==> src/rtl/int_arbiter_if.sv <==
// CPU-side bus of the interrupt controller: the intr/inta handshake and the
// word-addressed register port.
interface int_arbiter_if;
  logic        intr;
  logic        inta;
  logic [2:0]  addr;
  logic        we;
  logic [31:0] wdata;
  logic [31:0] rdata;

  modport master (
    input  intr,
    input  rdata,
    output inta,
    output addr,
    output we,
    output wdata
  );

  modport slave (
    output intr,
    output rdata,
    input  inta,
    input  addr,
    input  we,
    input  wdata
  );
endinterface

==> src/rtl/int_arbiter.sv <==
// Programmable interrupt controller: latches edge/level requests, masks them,
// and hands one fixed-priority winner to the CPU per intr/inta/EOI round.
module int_arbiter #(
  parameter int N_SRC = 4
) (
  input  logic             Clk,
  input  logic             Clrn,
  input  logic [N_SRC-1:0] irq_in,
  int_arbiter_if.slave     bus
);

  typedef enum logic [1:0] {IDLE, REQ, SERVICE} state_t;

  state_t           r_state;
  state_t           w_stateNext;
  logic [N_SRC-1:0] r_prev;
  logic [N_SRC-1:0] r_pend;
  logic [N_SRC-1:0] r_mask;
  logic [N_SRC-1:0] r_mode;
  logic             r_intr;
  logic             r_vecValid;
  logic [2:0]       r_vecId;

  logic [N_SRC-1:0] w_active;
  logic [N_SRC-1:0] w_w1c;
  logic [N_SRC-1:0] w_ackClr;
  logic [N_SRC-1:0] w_pendNext;
  logic [2:0]       w_winId;
  logic             w_req;
  logic             w_ack;
  logic             w_eoi;
  logic             w_pendWr;
  logic             w_maskWr;
  logic             w_modeWr;

  assign w_active = r_pend & r_mask;
  assign w_req    = |w_active;
  assign w_pendWr = bus.we && (bus.addr == 3'd0);
  assign w_maskWr = bus.we && (bus.addr == 3'd1);
  assign w_modeWr = bus.we && (bus.addr == 3'd2);
  assign w_ack    = (r_state == REQ) && bus.inta && w_req;
  assign w_eoi    = (r_state == SERVICE) && bus.we && (bus.addr == 3'd4);
  assign w_w1c    = w_pendWr ? bus.wdata[N_SRC-1:0] : '0;

  // Scan from the top so the lowest set index is the last to overwrite.
  always_comb begin
    w_winId = 3'd0;
    for (int i = N_SRC - 1; i >= 0; i--) begin
      if (w_active[i]) w_winId = 3'(i);
    end
  end

  always_comb begin
    w_ackClr = '0;
    for (int i = 0; i < N_SRC; i++) begin
      w_ackClr[i] = w_ack && (w_winId == 3'(i));
    end
  end

  // A fresh edge outranks both the W1C clear and the acknowledge clear.
  assign w_pendNext = (r_mode & ((irq_in & ~r_prev) | (r_pend & ~w_w1c & ~w_ackClr)))
                    | (~r_mode & irq_in);

  always_comb begin
    w_stateNext = r_state;
    case (r_state)
      IDLE:    if (w_req) w_stateNext = REQ;
      REQ: begin
        if (w_ack)       w_stateNext = SERVICE;
        else if (!w_req) w_stateNext = IDLE;
      end
      SERVICE: if (w_eoi) w_stateNext = IDLE;
      default: w_stateNext = IDLE;
    endcase
  end

  always_ff @(posedge Clk or negedge Clrn) begin
    if (!Clrn) begin
      r_state <= IDLE;
      r_intr  <= 1'b0;
    end else begin
      r_state <= w_stateNext;
      r_intr  <= (w_stateNext == REQ);
    end
  end

  always_ff @(posedge Clk or negedge Clrn) begin
    if (!Clrn) begin
      r_prev <= '0;
      r_pend <= '0;
      r_mask <= '0;
      r_mode <= '0;
    end else begin
      r_prev <= irq_in;
      r_pend <= w_pendNext;
      if (w_maskWr) r_mask <= bus.wdata[N_SRC-1:0];
      if (w_modeWr) r_mode <= bus.wdata[N_SRC-1:0];
    end
  end

  always_ff @(posedge Clk or negedge Clrn) begin
    if (!Clrn) begin
      r_vecValid <= 1'b0;
      r_vecId    <= 3'd0;
    end else if (w_ack) begin
      r_vecValid <= 1'b1;
      r_vecId    <= w_winId;
    end else if (w_eoi) begin
      r_vecValid <= 1'b0;
      r_vecId    <= 3'd0;
    end
  end

  assign bus.intr = r_intr;

  always_comb begin
    bus.rdata = '0;
    case (bus.addr)
      3'd0:    bus.rdata = {{(32-N_SRC){1'b0}}, r_pend};
      3'd1:    bus.rdata = {{(32-N_SRC){1'b0}}, r_mask};
      3'd2:    bus.rdata = {{(32-N_SRC){1'b0}}, r_mode};
      3'd3:    bus.rdata = {r_vecValid, 28'd0, r_vecId};
      default: bus.rdata = '0;
    endcase
  end

endmodule

==> src/flat_wrapper.sv <==
// flat-port wrapper written by rule: the top's interface ports become plain ports
module int_arbiter_flat 
#(
  parameter int N_SRC = 4
)
  (Clk, Clrn, irq_in, bus_intr, bus_rdata, bus_inta, bus_addr, bus_we, bus_wdata);
  int_arbiter_if bus_i ();
  input  logic Clk;
  input  logic Clrn;
  input  logic [N_SRC-1:0] irq_in;
  output wire logic [$bits(bus_i.intr)-1:0] bus_intr;
  output wire logic [$bits(bus_i.rdata)-1:0] bus_rdata;
  input wire logic [$bits(bus_i.inta)-1:0] bus_inta;
  input wire logic [$bits(bus_i.addr)-1:0] bus_addr;
  input wire logic [$bits(bus_i.we)-1:0] bus_we;
  input wire logic [$bits(bus_i.wdata)-1:0] bus_wdata;
  assign bus_intr = bus_i.intr;
  assign bus_rdata = bus_i.rdata;
  assign bus_i.inta = bus_inta;
  assign bus_i.addr = bus_addr;
  assign bus_i.we = bus_we;
  assign bus_i.wdata = bus_wdata;
  int_arbiter #(.N_SRC(N_SRC)) u_core (.Clk(Clk), .Clrn(Clrn), .irq_in(irq_in), .bus(bus_i));
endmodule
==> config.mk <==
export PLATFORM = asap7
export DESIGN_NAME = int_arbiter_flat
export DESIGN_NICKNAME = d
export VERILOG_FILES = /design/src/rtl/int_arbiter_if.sv /design/src/rtl/int_arbiter.sv /design/src/flat_wrapper.sv
export SDC_FILE = /design/constraint.sdc
export NUM_CORES = 1
export LEC_CHECK = 0
export BUFFER_PORTS_ARGS = -buffer_cell BUFx3_ASAP7_75t_R
export CAP_MARGIN = 10
export CORE_MARGIN = 1
export CORE_UTILIZATION = 25
export CORNER = BC
export DETAILED_ROUTE_END_ITERATION = 10
export HOLD_SLACK_MARGIN = 5.0
export PLACE_DENSITY_LB_ADDON = 0.15
export SYNTH_ARGS = -nofsm -noshare
export SYNTH_HDL_FRONTEND = slang
export SYNTH_SLANG_ARGS = --single-unit
==> constraint.sdc <==
# times in ps, capacitances in fF
create_clock -name Clk -period 180 [get_ports Clk]
set_input_delay 45 -clock Clk [delete_from_list [all_inputs] [get_ports Clk]]
set_output_delay 45 -clock Clk [all_outputs]
set_load 2 [all_outputs]
After elaboration in Yosys (flattened, before gate mapping):

Index checks and enable logic that the tools add are counted.

* output and inout port bits: 33
* logic and storage cells: 61
* bits in registers: 23
* input port bits: 43

* equality and inequality tests: 10
* bitwise operators: 12
* reductions and logical operators: 16
* muxes and demuxes: 15

Operators with widths (count)
* $pmux 32 s4: 1
* $and 4x4->4: 6
* $not 4->4: 4
* $mux 3: 5
* $eq 3x2->1 const B: 4
* $logic_and 1x1->1: 11
* $mux 2: 5
* $or 4x4->4: 2
* $eq 3x1->1 const B: 2
* $logic_not 3->1: 2
* $pmux 2 s3: 1
* $eq 2x1->1 const B: 2
* $mux 4: 1
* $reduce_or 4->1: 1
* $eq 3x3->1 const B: 1
* $eq 2x2->1 const B: 1
* $logic_not 2->1: 1
* $mux 1: 2
* $reduce_bool 2->1: 1

Longest topological paths before layout:

Gate-level depths: netlist of run 1.

* depth after elaboration: 12
* mapped depth: 6
* depth with buffers taken out: 4

Worst setup path before layout of run 1:

OpenSTA, ideal clock, no wires.

* path kind: in2out
* start point: input port bus_addr[1]
* end point: output port bus_rdata[3]
* cell stages on the path: 5
* required time: 135.0 ps
* path buffers: 1
* slack: 14.8 ps
* arrival: 120.2 ps
* path through: BUFx3 AND2x2 AO21x1 OA21x2 NOR2x1

* cells in the longest elaborated chain, start to end: 2
* elaborated cells between the ends (all ways): 5
* classes of those cells: 3 x eq/ne; 1 x mux; 1 x reduce/logical

Ends and longest elaborated chain
* from (decl): RTL line flat_wrapper.sv:14 `input wire logic [$bits(bus_i.addr)-1:0] bus_addr;`
* $eq 3x2->1 (tied with other cells): RTL line int_arbiter.sv:118 `case (bus.addr)`
* $pmux 32 s4 (*): RTL line int_arbiter.sv:118
* to (decl): RTL line flat_wrapper.sv:12 `output wire logic [$bits(bus_i.rdata)-1:0] bus_rdata;`

Mark *: on every way between the ends. The rest lies on a longest branch, timed or not.

Worst setup path in the final report of run 1:

* start point: register u_core.r_mask[2]
* end point: output port bus_rdata[2]

* cells in the longest elaborated chain, start to end: 1

Ends and longest elaborated chain
* from (decl): RTL line int_arbiter.sv:18 `logic [N_SRC-1:0] r_mask;`
* from (signal assigned): RTL line int_arbiter.sv:96 `if (w_maskWr) r_mask <= bus.wdata[N_SRC-1:0];`
* $pmux 32 s4: RTL line int_arbiter.sv:118

No other way between the ends.

==> flow_summary_export.csv, run 1 <==
group,metric,value,unit
status,status,"complete, but fails checks",
status,violations,"setup timing",
clock_tree,h-tree-depth,1,
pwr,p_leak,10.8,nW
pwr,power.density,24600,mW/mm2
die,num_io_pins,76,
worst_setup_path,slowest_delay,48,ps
pwr,vdd_ir_drop_max,3830,uV
detailed_routing,wl_per_cell,1.58,um
worst_setup_path,path_max_fanout,2,
timing,setup_viol,4,
clock_tree,clkTransAtPathRegs,28,ps
timing,drv_slew,0,
synth,ys_warn_count,1,
detailed_routing,route.detailed.drc,0,
worst_setup_path,worst_r2r_path_depth,5,
die,die-height,10.8,um
worst_setup_path,crit_family,"flip-flops",
worst_setup_path,r2r-end,"u_core.r_vecId[1]",
cells_and_area,utilization,0.321,
detailed_routing,routed_wl,425,um
worst_setup_path,cp.arrival,155,ps
detailed_routing,drtAntennaViolNets,0,
worst_setup_path,critPathBufInv,1,
detailed_routing,num_vias,1407,
synth,synth_flop_cell,"DFFASRHQNx1",
clock_tree,cts_buffer_depth,2,
die,initial_core_util,0.255,
worst_setup_path,slowest_stage,"DFFASRHQNx1",
grt,first_global_vias,1357,
worst_setup_path,r2r-start,"u_core.r_pend[2]",
detailed_routing,via_per_inst,5.23,
synth,async_reset_ff_frac,1.00,
place,dpl.hpwl,328,um
synth,ys_seq_area_frac,0.413,
clock_tree,cts_root_buf,"BUFx2",
die,dieArea,116,um2
cells_and_area,drive_gt1_frac,0.346,
timing,rsz0062_at_grt,"yes",
worst_setup_path,crit_type,"reg -> out",
timing,hold_viol,0,
die,fp.dieW,10.8,um
timing,fin_crit,200,ps
cells_and_area,final_area,24.3,um2
synth,synth_common_cells,"27 x BUFx2, 21 x DFFASRHQNx1, 12 x INVx1, 12 x NAND2x1, 11 x OA21x2",
synth,syn-instance-count,148,
die,core_area,75.6,um2
die,rows,32,
worst_setup_path,cp-end-kind,"primary output",
worst_setup_path,r2r_slack,32,ps
synth,yosysTopAreaCellShare,0.413,
synth,syn_area,19.3,um2
cells_and_area,synthToLayoutAreaGrowth,26.0,%
synth,synth_seq_cells,21,
synth,ys_top_cells_by_area,"DFFASRHQNx1 41%, BUFx2 10%, OA21x2 5.8%, NAND2x1 5.5%, NOR2x1 4.5%",
worst_setup_path,path_cells,"AND2x2, AO21x1, OA21x2, NOR2x1, BUFx3",
worst_setup_path,cp_data_required_time,135,ps
timing,finalClockSkew,3.07,ps
cells_and_area,final_nets,249,
place,gp_congestion,0.506,
timing,timing.fmax,5.01,GHz
synth,synth_area_leader_cell,"DFFASRHQNx1",
synth,avgSynthCellArea,0.130,um2
cells_and_area,fill_cells,429,
detailed_routing,drt_iter0_markers,22,
timing,post-route-period-util,1.11,
grt,grt_pass1_wl,655,um
hold_path,min_path_type,"in -> async",
clock_tree,cts.sinks,21,
place,place_area,23.3,um2
timing,relSlewSlack,0.828,
grt,grt_max_degree,22,
clock_tree,cts_buffers,3,
grt,grt_overflow,0,
cells_and_area,diodes,0,
timing,timing.final.ws_setup,-19.6,ps
synth,yosysMostFrequentCell,"BUFx2",
detailed_routing,dr.pass1.iters,2,
timing,tightest_slew,54.9,ps
synth,synth_cell_types,30,
place,port_buffers,20,
grt,track_usage,0.0463,
flow_run,maxCapViolations,0,
clock_tree,insertion_delay,35,ps
clock_tree,tritoncts,"done",
worst_setup_path,startpoint_type,"flip-flop",
metal layers:
| layer | vias to the layer above | GRT usage | wire, um |
|---|---|---|---|
| M7 | - | 0 | 0 |
| M3 | 71 | 0.0839 | 184 |
| M1 | 539 | - | - |
| M4 | 29 | 0.0193 | 33 |
| M5 | 0 | 0.0167 | 23 |
| M6 | 0 | 0 | 0 |
| M2 | 768 | 0.108 | 183 |
layout by cell type (no fill, tap or decap), types with 7 or more instances in the layout:
| master | instances |
|---|---|
| BUFx3 | 34 |
| TIELOx1 | 27 |
| DFFASRHQNx1 | 21 |
| TIEHIx1 | 21 |
| INVx1 | 12 |
| NAND2x1 | 12 |
| OA21x2 | 11 |
| NOR2x1 | 10 |
| BUFx2 | 8 |
| AO21x1 | 7 |
report_power, final:
part	switching [mW]	internal [mW]	leakage (nW)
logic	0.131	0.140	8.08
clock network	0.0558	0.0298	0.174
registers	0.0294	0.212	2.50
total	0.216	0.381	10.8
worst max path at each step:
stage | start | to | slack [ps] | depth (start not counted)
6_report | u_core.r_mask[2] | bus_rdata[2] | -20 | 5
5_1_grt | u_core.r_mask[2] | bus_rdata[2] | -27 | 5
4_1_cts | u_core.r_mask[2] | bus_rdata[2] | -21 | 5
3_5_place_dp | bus_addr[1] | bus_rdata[3] | -7 | 7
3_3_place_gp | bus_addr[1] | bus_rdata[3] | -7 | 7
2_1_floorplan | bus_addr[1] | bus_rdata[3] | 15 | 5
cell type report:
class | count | area [um2] | area share
clock buffer | 4 | 0.292 | 0.0120
inverter | 14 | 0.671 | 0.0276
multi-input combinational | 79 | 7.96 | 0.328
sequential | 21 | 7.96 | 0.328
tap | 64 | 1.87 | 0.0769
tie | 48 | 2.10 | 0.0865
timing repair buffer | 39 | 3.41 | 0.141
registers in the layout, summed over array words and instances, names as in the netlist:
signal             cells
u_core.bus.intr        1
u_core.r_mask          4
u_core.r_mode          4
u_core.r_pend          4
u_core.r_prev          4
u_core.r_state         1
u_core.r_vecId         2
u_core.r_vecValid      1
repair_timing:
item,4_1_cts,5_1_grt
hold buffers,4,0
endpoints found under the setup margin,4,4
pin swaps,4,0
hold endpoints to repair,4,0
resized for setup,0,0
setup buffers,2,2
cell families (layout without fill, tap and decap cells):
family / after synthesis / in the layout / share of synthesized area
compound gates: 37 / 37 / 0.217
flops: 21 / 21 / 0.413
other cells: 2 / 48 / 0.00454
buf+inv: 46 / 57 / 0.169
simple gates: 42 / 42 / 0.196
per-stage QoR:
stage	instances	setup slack (ps)	power (mW)	hold WS (ps)	setup TNS, ps
6_report	269	-19.6	0.598	9.08	-62.0
5_1_grt	269	-26.6	0.623	8.06	-86.4
4_1_cts	267	-21.2	0.598	9.31	-68.0
3_5_place_dp	257	-6.90	0.506	46.0	-13.5
3_3_place_gp	257	-7.10	0.506	46.0	-14.4
2_1_floorplan	194	14.8	0.445	28.1	0
Power figures use the tool's default switching activity.
==> run 2, diff against run 1 <==
ABC_AREA = 1   (was unset)
SETUP_SLACK_MARGIN = 10.0   (was unset)
==> flow_summary_export.csv, run 2 <==
group,metric,value,unit
pwr,p_leak,13.1,nW
synth,yosysMostFrequentCell,"BUFx2",
detailed_routing,dr.pass1.iters,2,
detailed_routing,routed_wl,405,um
worst_setup_path,r2r_slack,14,ps
synth,synth_common_cells,"27 x BUFx2, 25 x INVx1, 21 x DFFASRHQNx1, 20 x NAND2x1, 18 x NOR2x1",
timing,post-route-period-util,1.06,
grt,track_usage,0.0411,
cells_and_area,final_nets,279,
die,die-height,11.0,um
grt,grt_overflow,0,
detailed_routing,route.detailed.drc,0,
detailed_routing,drtAntennaViolNets,0,
worst_setup_path,crit_type,"reg -> out",
pwr,vdd_ir_drop_max,4710,uV
timing,setup_viol,2,
cells_and_area,drive_gt1_frac,0.336,
worst_setup_path,r2r-start,"u_core.r_pend[3]",
worst_setup_path,cp-end-kind,"primary output",
status,violations,"setup timing",
synth,synth_seq_cells,21,
worst_setup_path,cp.arrival,146,ps
clock_tree,h-tree-depth,1,
worst_setup_path,worst_r2r_path_depth,8,
hold_path,min_path_type,"in -> async",
timing,relSlewSlack,0.842,
pwr,p_total,0.623,mW
clock_tree,insertion_delay,35,ps
place,dpl.hpwl,322,um
grt,grt_max_degree,22,
timing,fin_tns_setup,-15.5,ps
die,dieArea,121,um2
synth,ys_seq_area_frac,0.392,
timing,hold_ws,7.89,ps
cells_and_area,utilization,0.344,
cells_and_area,diodes,0,
clock_tree,cts_buffer_depth,2,
pwr,power.density,22700,mW/mm2
synth,async_reset_ff_frac,1.00,
die,initial_core_util,0.254,
detailed_routing,wirelength_m2,166,um
clock_tree,cts.sinks,21,
clock_tree,cts_root_buf,"BUFx2",
cells_and_area,instances_no_fill,301,
cells_and_area,mostFrequentLayoutCells,"40 x BUFx3, 27 x TIELOx1, 21 x DFFASRHQNx1, 21 x TIEHIx1, 20 x NAND2x1",
synth,ys_top_cells_by_area,"DFFASRHQNx1 39%, BUFx2 9.7%, NAND2x1 8.6%, NOR2x1 7.8%, OAI21x1 5.7%",
detailed_routing,num_vias,1435,
clock_tree,cts_buffers,3,
detailed_routing,via_per_inst,4.77,
synth,yosysTopAreaCellShare,0.392,
worst_setup_path,crit_start,"u_core.r_vecId[0]",
flow_run,maxCapViolations,0,
timing,rsz0062_at_grt,"yes",
place,port_buffers,20,
synth,syn_area,20.3,um2
synth,avgSynthCellArea,0.124,um2
cells_and_area,synthToLayoutAreaGrowth,35.1,%
synth,synth_area_leader_cell,"DFFASRHQNx1",
die,core_area,79.9,um2
grt,first_global_vias,1394,
worst_setup_path,cp_data_required_time,135,ps
detailed_routing,wl_m4,27,um
synth,synth_flop_cell,"DFFASRHQNx1",
cells_and_area,final_area,27.4,um2
place,place_area,24.6,um2
detailed_routing,drt_iter0_markers,5,
status,status,"complete, but fails checks",
grt,grt_pass1_wl,631,um
place,dp.cells,275,
cells_and_area,layout_commonest_cell,"BUFx3",
die,num_io_pins,76,
die,rows,33,
synth,synth_cell_types,24,
synth,syn-instance-count,164,
cells_and_area,fill_cells,450,
timing,finalClockSkew,3.02,ps
worst_setup_path,path_max_fanout,2,
timing,drv_slew,0,
detailed_routing,wl_m3,190,um
timing,timing.fmax,5.22,GHz
detailed_routing,wl_per_cell,1.35,um
detailed_routing,dr.max_layer_used,"M5",
timing,hold_viol,0,
die,fp.dieW,11.0,um
place,gp_congestion,0.520,
synth,ys_warn_count,1,
place,pre_cts_ws,-9.17,ps
timing,tightest_slew,50.4,ps
timing,timing.final.ws_setup,-11.5,ps
timing,fin_crit,191,ps
clock_tree,clkTransAtPathRegs,28,ps
clock_tree,tritoncts,"done",
worst_setup_path,startpoint_type,"flip-flop",
==> run 2: final cells by class <==
class / count / area, um2 / area share
Sequential cell: 21 / 7.96 / 0.290
Clock buffer: 4 / 0.452 / 0.0165
Timing Repair Buffer: 49 / 4.64 / 0.169
Multi-Input combinational cell: 84 / 8.78 / 0.320
Inverter: 29 / 1.59 / 0.0579
Tie cell: 48 / 2.10 / 0.0765
Tap cell: 66 / 1.92 / 0.0701
==> run 2: layer usage <==
layer / vias up / track usage
M1: 575 / -
M2: 772 / 0.0861
M3: 58 / 0.0813
M4: 30 / 0.0218
M5: 0 / 0.0113
M6: 0 / 0
M7: - / 0
==> run 2: path summary, 6_finish.rpt <==
path / endpoint
max reg2reg: u_core.r_pend[2]
min reg2reg: u_core.r_pend[1]
max: bus_rdata[0]
min: u_core.r_mode[1]
max in group asynchronous: u_core.r_pend[2]
min in group Clk: u_core.r_prev[0]
==> run 2: logic make-up after synthesis <==
family          after synthesis  share of synthesized area
compound gates               34                      0.193
buf+inv                      57                      0.175
flops                        21                      0.392
other cells                   2                    0.00431
simple gates                 50                      0.235
==> run 2: worst max-delay path: stages, from the launching register on <==
cell         delay, ps
DFFASRHQNx1         48
INVx1                9
AND3x1              21
AOI21x1              8
NAND2x1              9
BUFx3               15
==> run 2: power by group <==
part	internal, mW	total (mW)	switching (mW)
registers	0.204	0.233	0.0288
logic	0.125	0.273	0.148
clock network	0.0603	0.117	0.0565
total	0.390	0.623	0.233
==> run 2: what timing repair did <==
| item | 4_1_cts | 5_1_grt |
|---|---|---|
| gates resized for setup | 15 | 4 |
| hold endpoints to repair | 4 | 0 |
| pin swaps | 6 | 8 |
| setup buffers | 11 | 7 |
| hold buffers | 4 | 0 |
| endpoints found under the setup margin | 4 | 5 |
| cloned | 0 | 0 |
==> run 3, diff against run 2 <==
CORE_MARGIN = unset   (was 1)
PLACE_DENSITY = 0.58   (was unset)
PLACE_DENSITY_LB_ADDON = unset   (was 0.15)
==> flow_summary_export.csv, run 3 (synthesis gave the netlist of run 2 again) <==
group,metric,value,unit
worst_setup_path,cp-end-kind,"primary output",
worst_setup_path,crit_type,"reg -> out",
detailed_routing,num_vias,1412,
status,status,"complete, but fails checks",
timing,drv_slew,0,
cells_and_area,instances_no_fill,298,
timing,tightest_slew,48.4,ps
detailed_routing,wl_per_cell,1.27,um
cells_and_area,mostFrequentLayoutCells,"39 x BUFx3, 27 x TIELOx1, 21 x INVx1, 21 x DFFASRHQNx1, 21 x TIEHIx1",
worst_setup_path,worst_r2r_path_depth,7,
grt,grt_pass1_wl,611,um
clock_tree,cts.sinks,21,
die,num_io_pins,76,
timing,setup_viol,2,
place,dpl.hpwl,300,um
pwr,p_total,0.616,mW
place,gp_congestion,0.545,
worst_setup_path,r2r-end,"u_core.r_pend[3]",
die,core_area,79.9,um2
grt,track_usage,0.0393,
hold_path,min_path_type,"in -> reg",
detailed_routing,drt_iter0_markers,25,
grt,grt.m3_usage,0.0782,
grt,first_global_vias,1408,
grt,grt.m2_usage,0.0771,
grt,grt_max_degree,22,
hold_path,min_path_cells,1,
detailed_routing,route.detailed.drc,0,
clock_tree,clkTransAtPathRegs,26,ps
flow_run,maxCapViolations,0,
timing,rsz0062_at_grt,"yes",
timing,hold_viol,0,
grt,busiest_layer,"M3",
grt,use_m4,0.0205,
die,die-height,11.0,um
cells_and_area,drive_gt1_frac,0.315,
detailed_routing,drtAntennaViolNets,0,
cells_and_area,diodes,0,
status,violations,"setup timing",
hold_path,min-delay-start,"irq_in[2]",
cells_and_area,synthToLayoutAreaGrowth,34.5,%
cells_and_area,final_nets,276,
clock_tree,cts_root_buf,"BUFx2",
pwr,power.density,22500,mW/mm2
timing,finalClockSkew,2.48,ps
place,port_buffers,20,
die,rows,33,
worst_setup_path,slowest_delay,48,ps
place,dp.cells,275,
worst_setup_path,crit_start,"u_core.r_vecId[0]",
clock_tree,cts_buffers,3,
worst_setup_path,r2r_slack,20,ps
die,initial_core_util,0.254,
timing,timing.final.ws_setup,-10.5,ps
clock_tree,insertion_delay,35,ps
clock_tree,tritoncts,"done",
worst_setup_path,cp_data_required_time,135,ps
detailed_routing,routed_wl,379,um
timing,timing.fmax,5.25,GHz
die,dieArea,121,um2
pwr,vdd_ir_drop_max,4550,uV
worst_setup_path,slowest_stage,"DFFASRHQNx1",
detailed_routing,via_per_inst,4.74,
timing,relSlewSlack,0.849,
hold_path,min_to,"u_core.r_prev[2]",
die,fp.dieW,11.0,um
worst_setup_path,path_max_fanout,2,
worst_setup_path,r2r-start,"u_core.r_pend[2]",
detailed_routing,dr.pass1.iters,2,
pwr,p_leak,13.1,nW
grt,grt_overflow,0,
worst_setup_path,cp.arrival,145,ps
timing,fin_crit,190,ps
timing,post-route-period-util,1.06,
cells_and_area,layout_commonest_cell,"BUFx3",
clock_tree,cts_buffer_depth,2,
worst_setup_path,startpoint_type,"flip-flop",
worst_setup_path,path_cells,"INVx1, AND3x1, AOI21x1, NAND2x1, BUFx3",
clock_tree,h-tree-depth,1,
-- run 3: cell count changes in the layout (fill, tap and decap cells not counted), sizes merged --
cell,before,now
BUF,53,50
-- run 3: critical path, delay by kind of cell (launching register included) --
kind | cells | cell delay [ps]
AO/OA/AOI/OAI | 1 | 8
AND/OR/NAND/NOR | 2 | 30
buffers and inverters | 2 | 23
flip-flops | 1 | 48
-- run 3: how the worst max path moves through the flow --
stage	endpoint	slack, ps	depth (start not counted)
after CTS	bus_rdata[0]	-11	5
final	bus_rdata[0]	-10	5
after detailed placement	bus_rdata[1]	-8	7
after floorplan	bus_rdata[1]	23	5
after global routing	bus_rdata[0]	-17	5
after global placement	bus_rdata[1]	-8	7
-- run 3: metrics by stage --
| step | setup slack (ps) | hold WS, ps | utilization | setup TNS [ps] | instance area [um2] |
|---|---|---|---|---|---|
| after floorplan | 22.7 | 28.1 | - | 0 | 22.3 |
| after global placement | -8.31 | 38.7 | 0.307 | -17.8 | 24.6 |
| after detailed placement | -7.67 | 39.3 | 0.307 | -14.7 | 24.6 |
| after CTS | -10.7 | 5.62 | 0.340 | -18.3 | 27.1 |
| after global routing | -17.0 | 5.13 | 0.342 | -27.6 | 27.3 |
| final | -10.5 | 6.35 | 0.342 | -15.7 | 27.3 |
-- run 3: per-layer routing --
layer	part of all wire	up-vias	wire length [um]
M2	0.36	733	137
M5	0.066	0	25
M3	0.49	76	184
M1	-	569	-
M6	0	0	0
M4	0.079	34	30
M7	0	-	0
-- run 3: final cells by class --
class	count	area, um2
Fill cell	446	52.5
Multi-Input combinational cell	84	8.76
Sequential cell	21	7.96
Timing Repair Buffer	46	4.56
Tie cell	48	2.10
Tap cell	66	1.92
Inverter	29	1.56
Clock buffer	4	0.452
-- run 3: report_power, final --
part	leakage, nW	switching [mW]	total (mW)	internal [mW]
Sequential	2.43	0.0277	0.232	0.204
Combinational	10.3	0.146	0.269	0.122
Clock	0.359	0.0548	0.115	0.0603
-- run 3: repair_timing --
item                                    in CTS  in global routing
pin swaps                                    8                  6
endpoints found under the setup margin       4                  5
gates resized for setup                     16                  2
setup buffers                               14                  2
hold buffers                                 3                  0
hold endpoints to repair                     3                  0
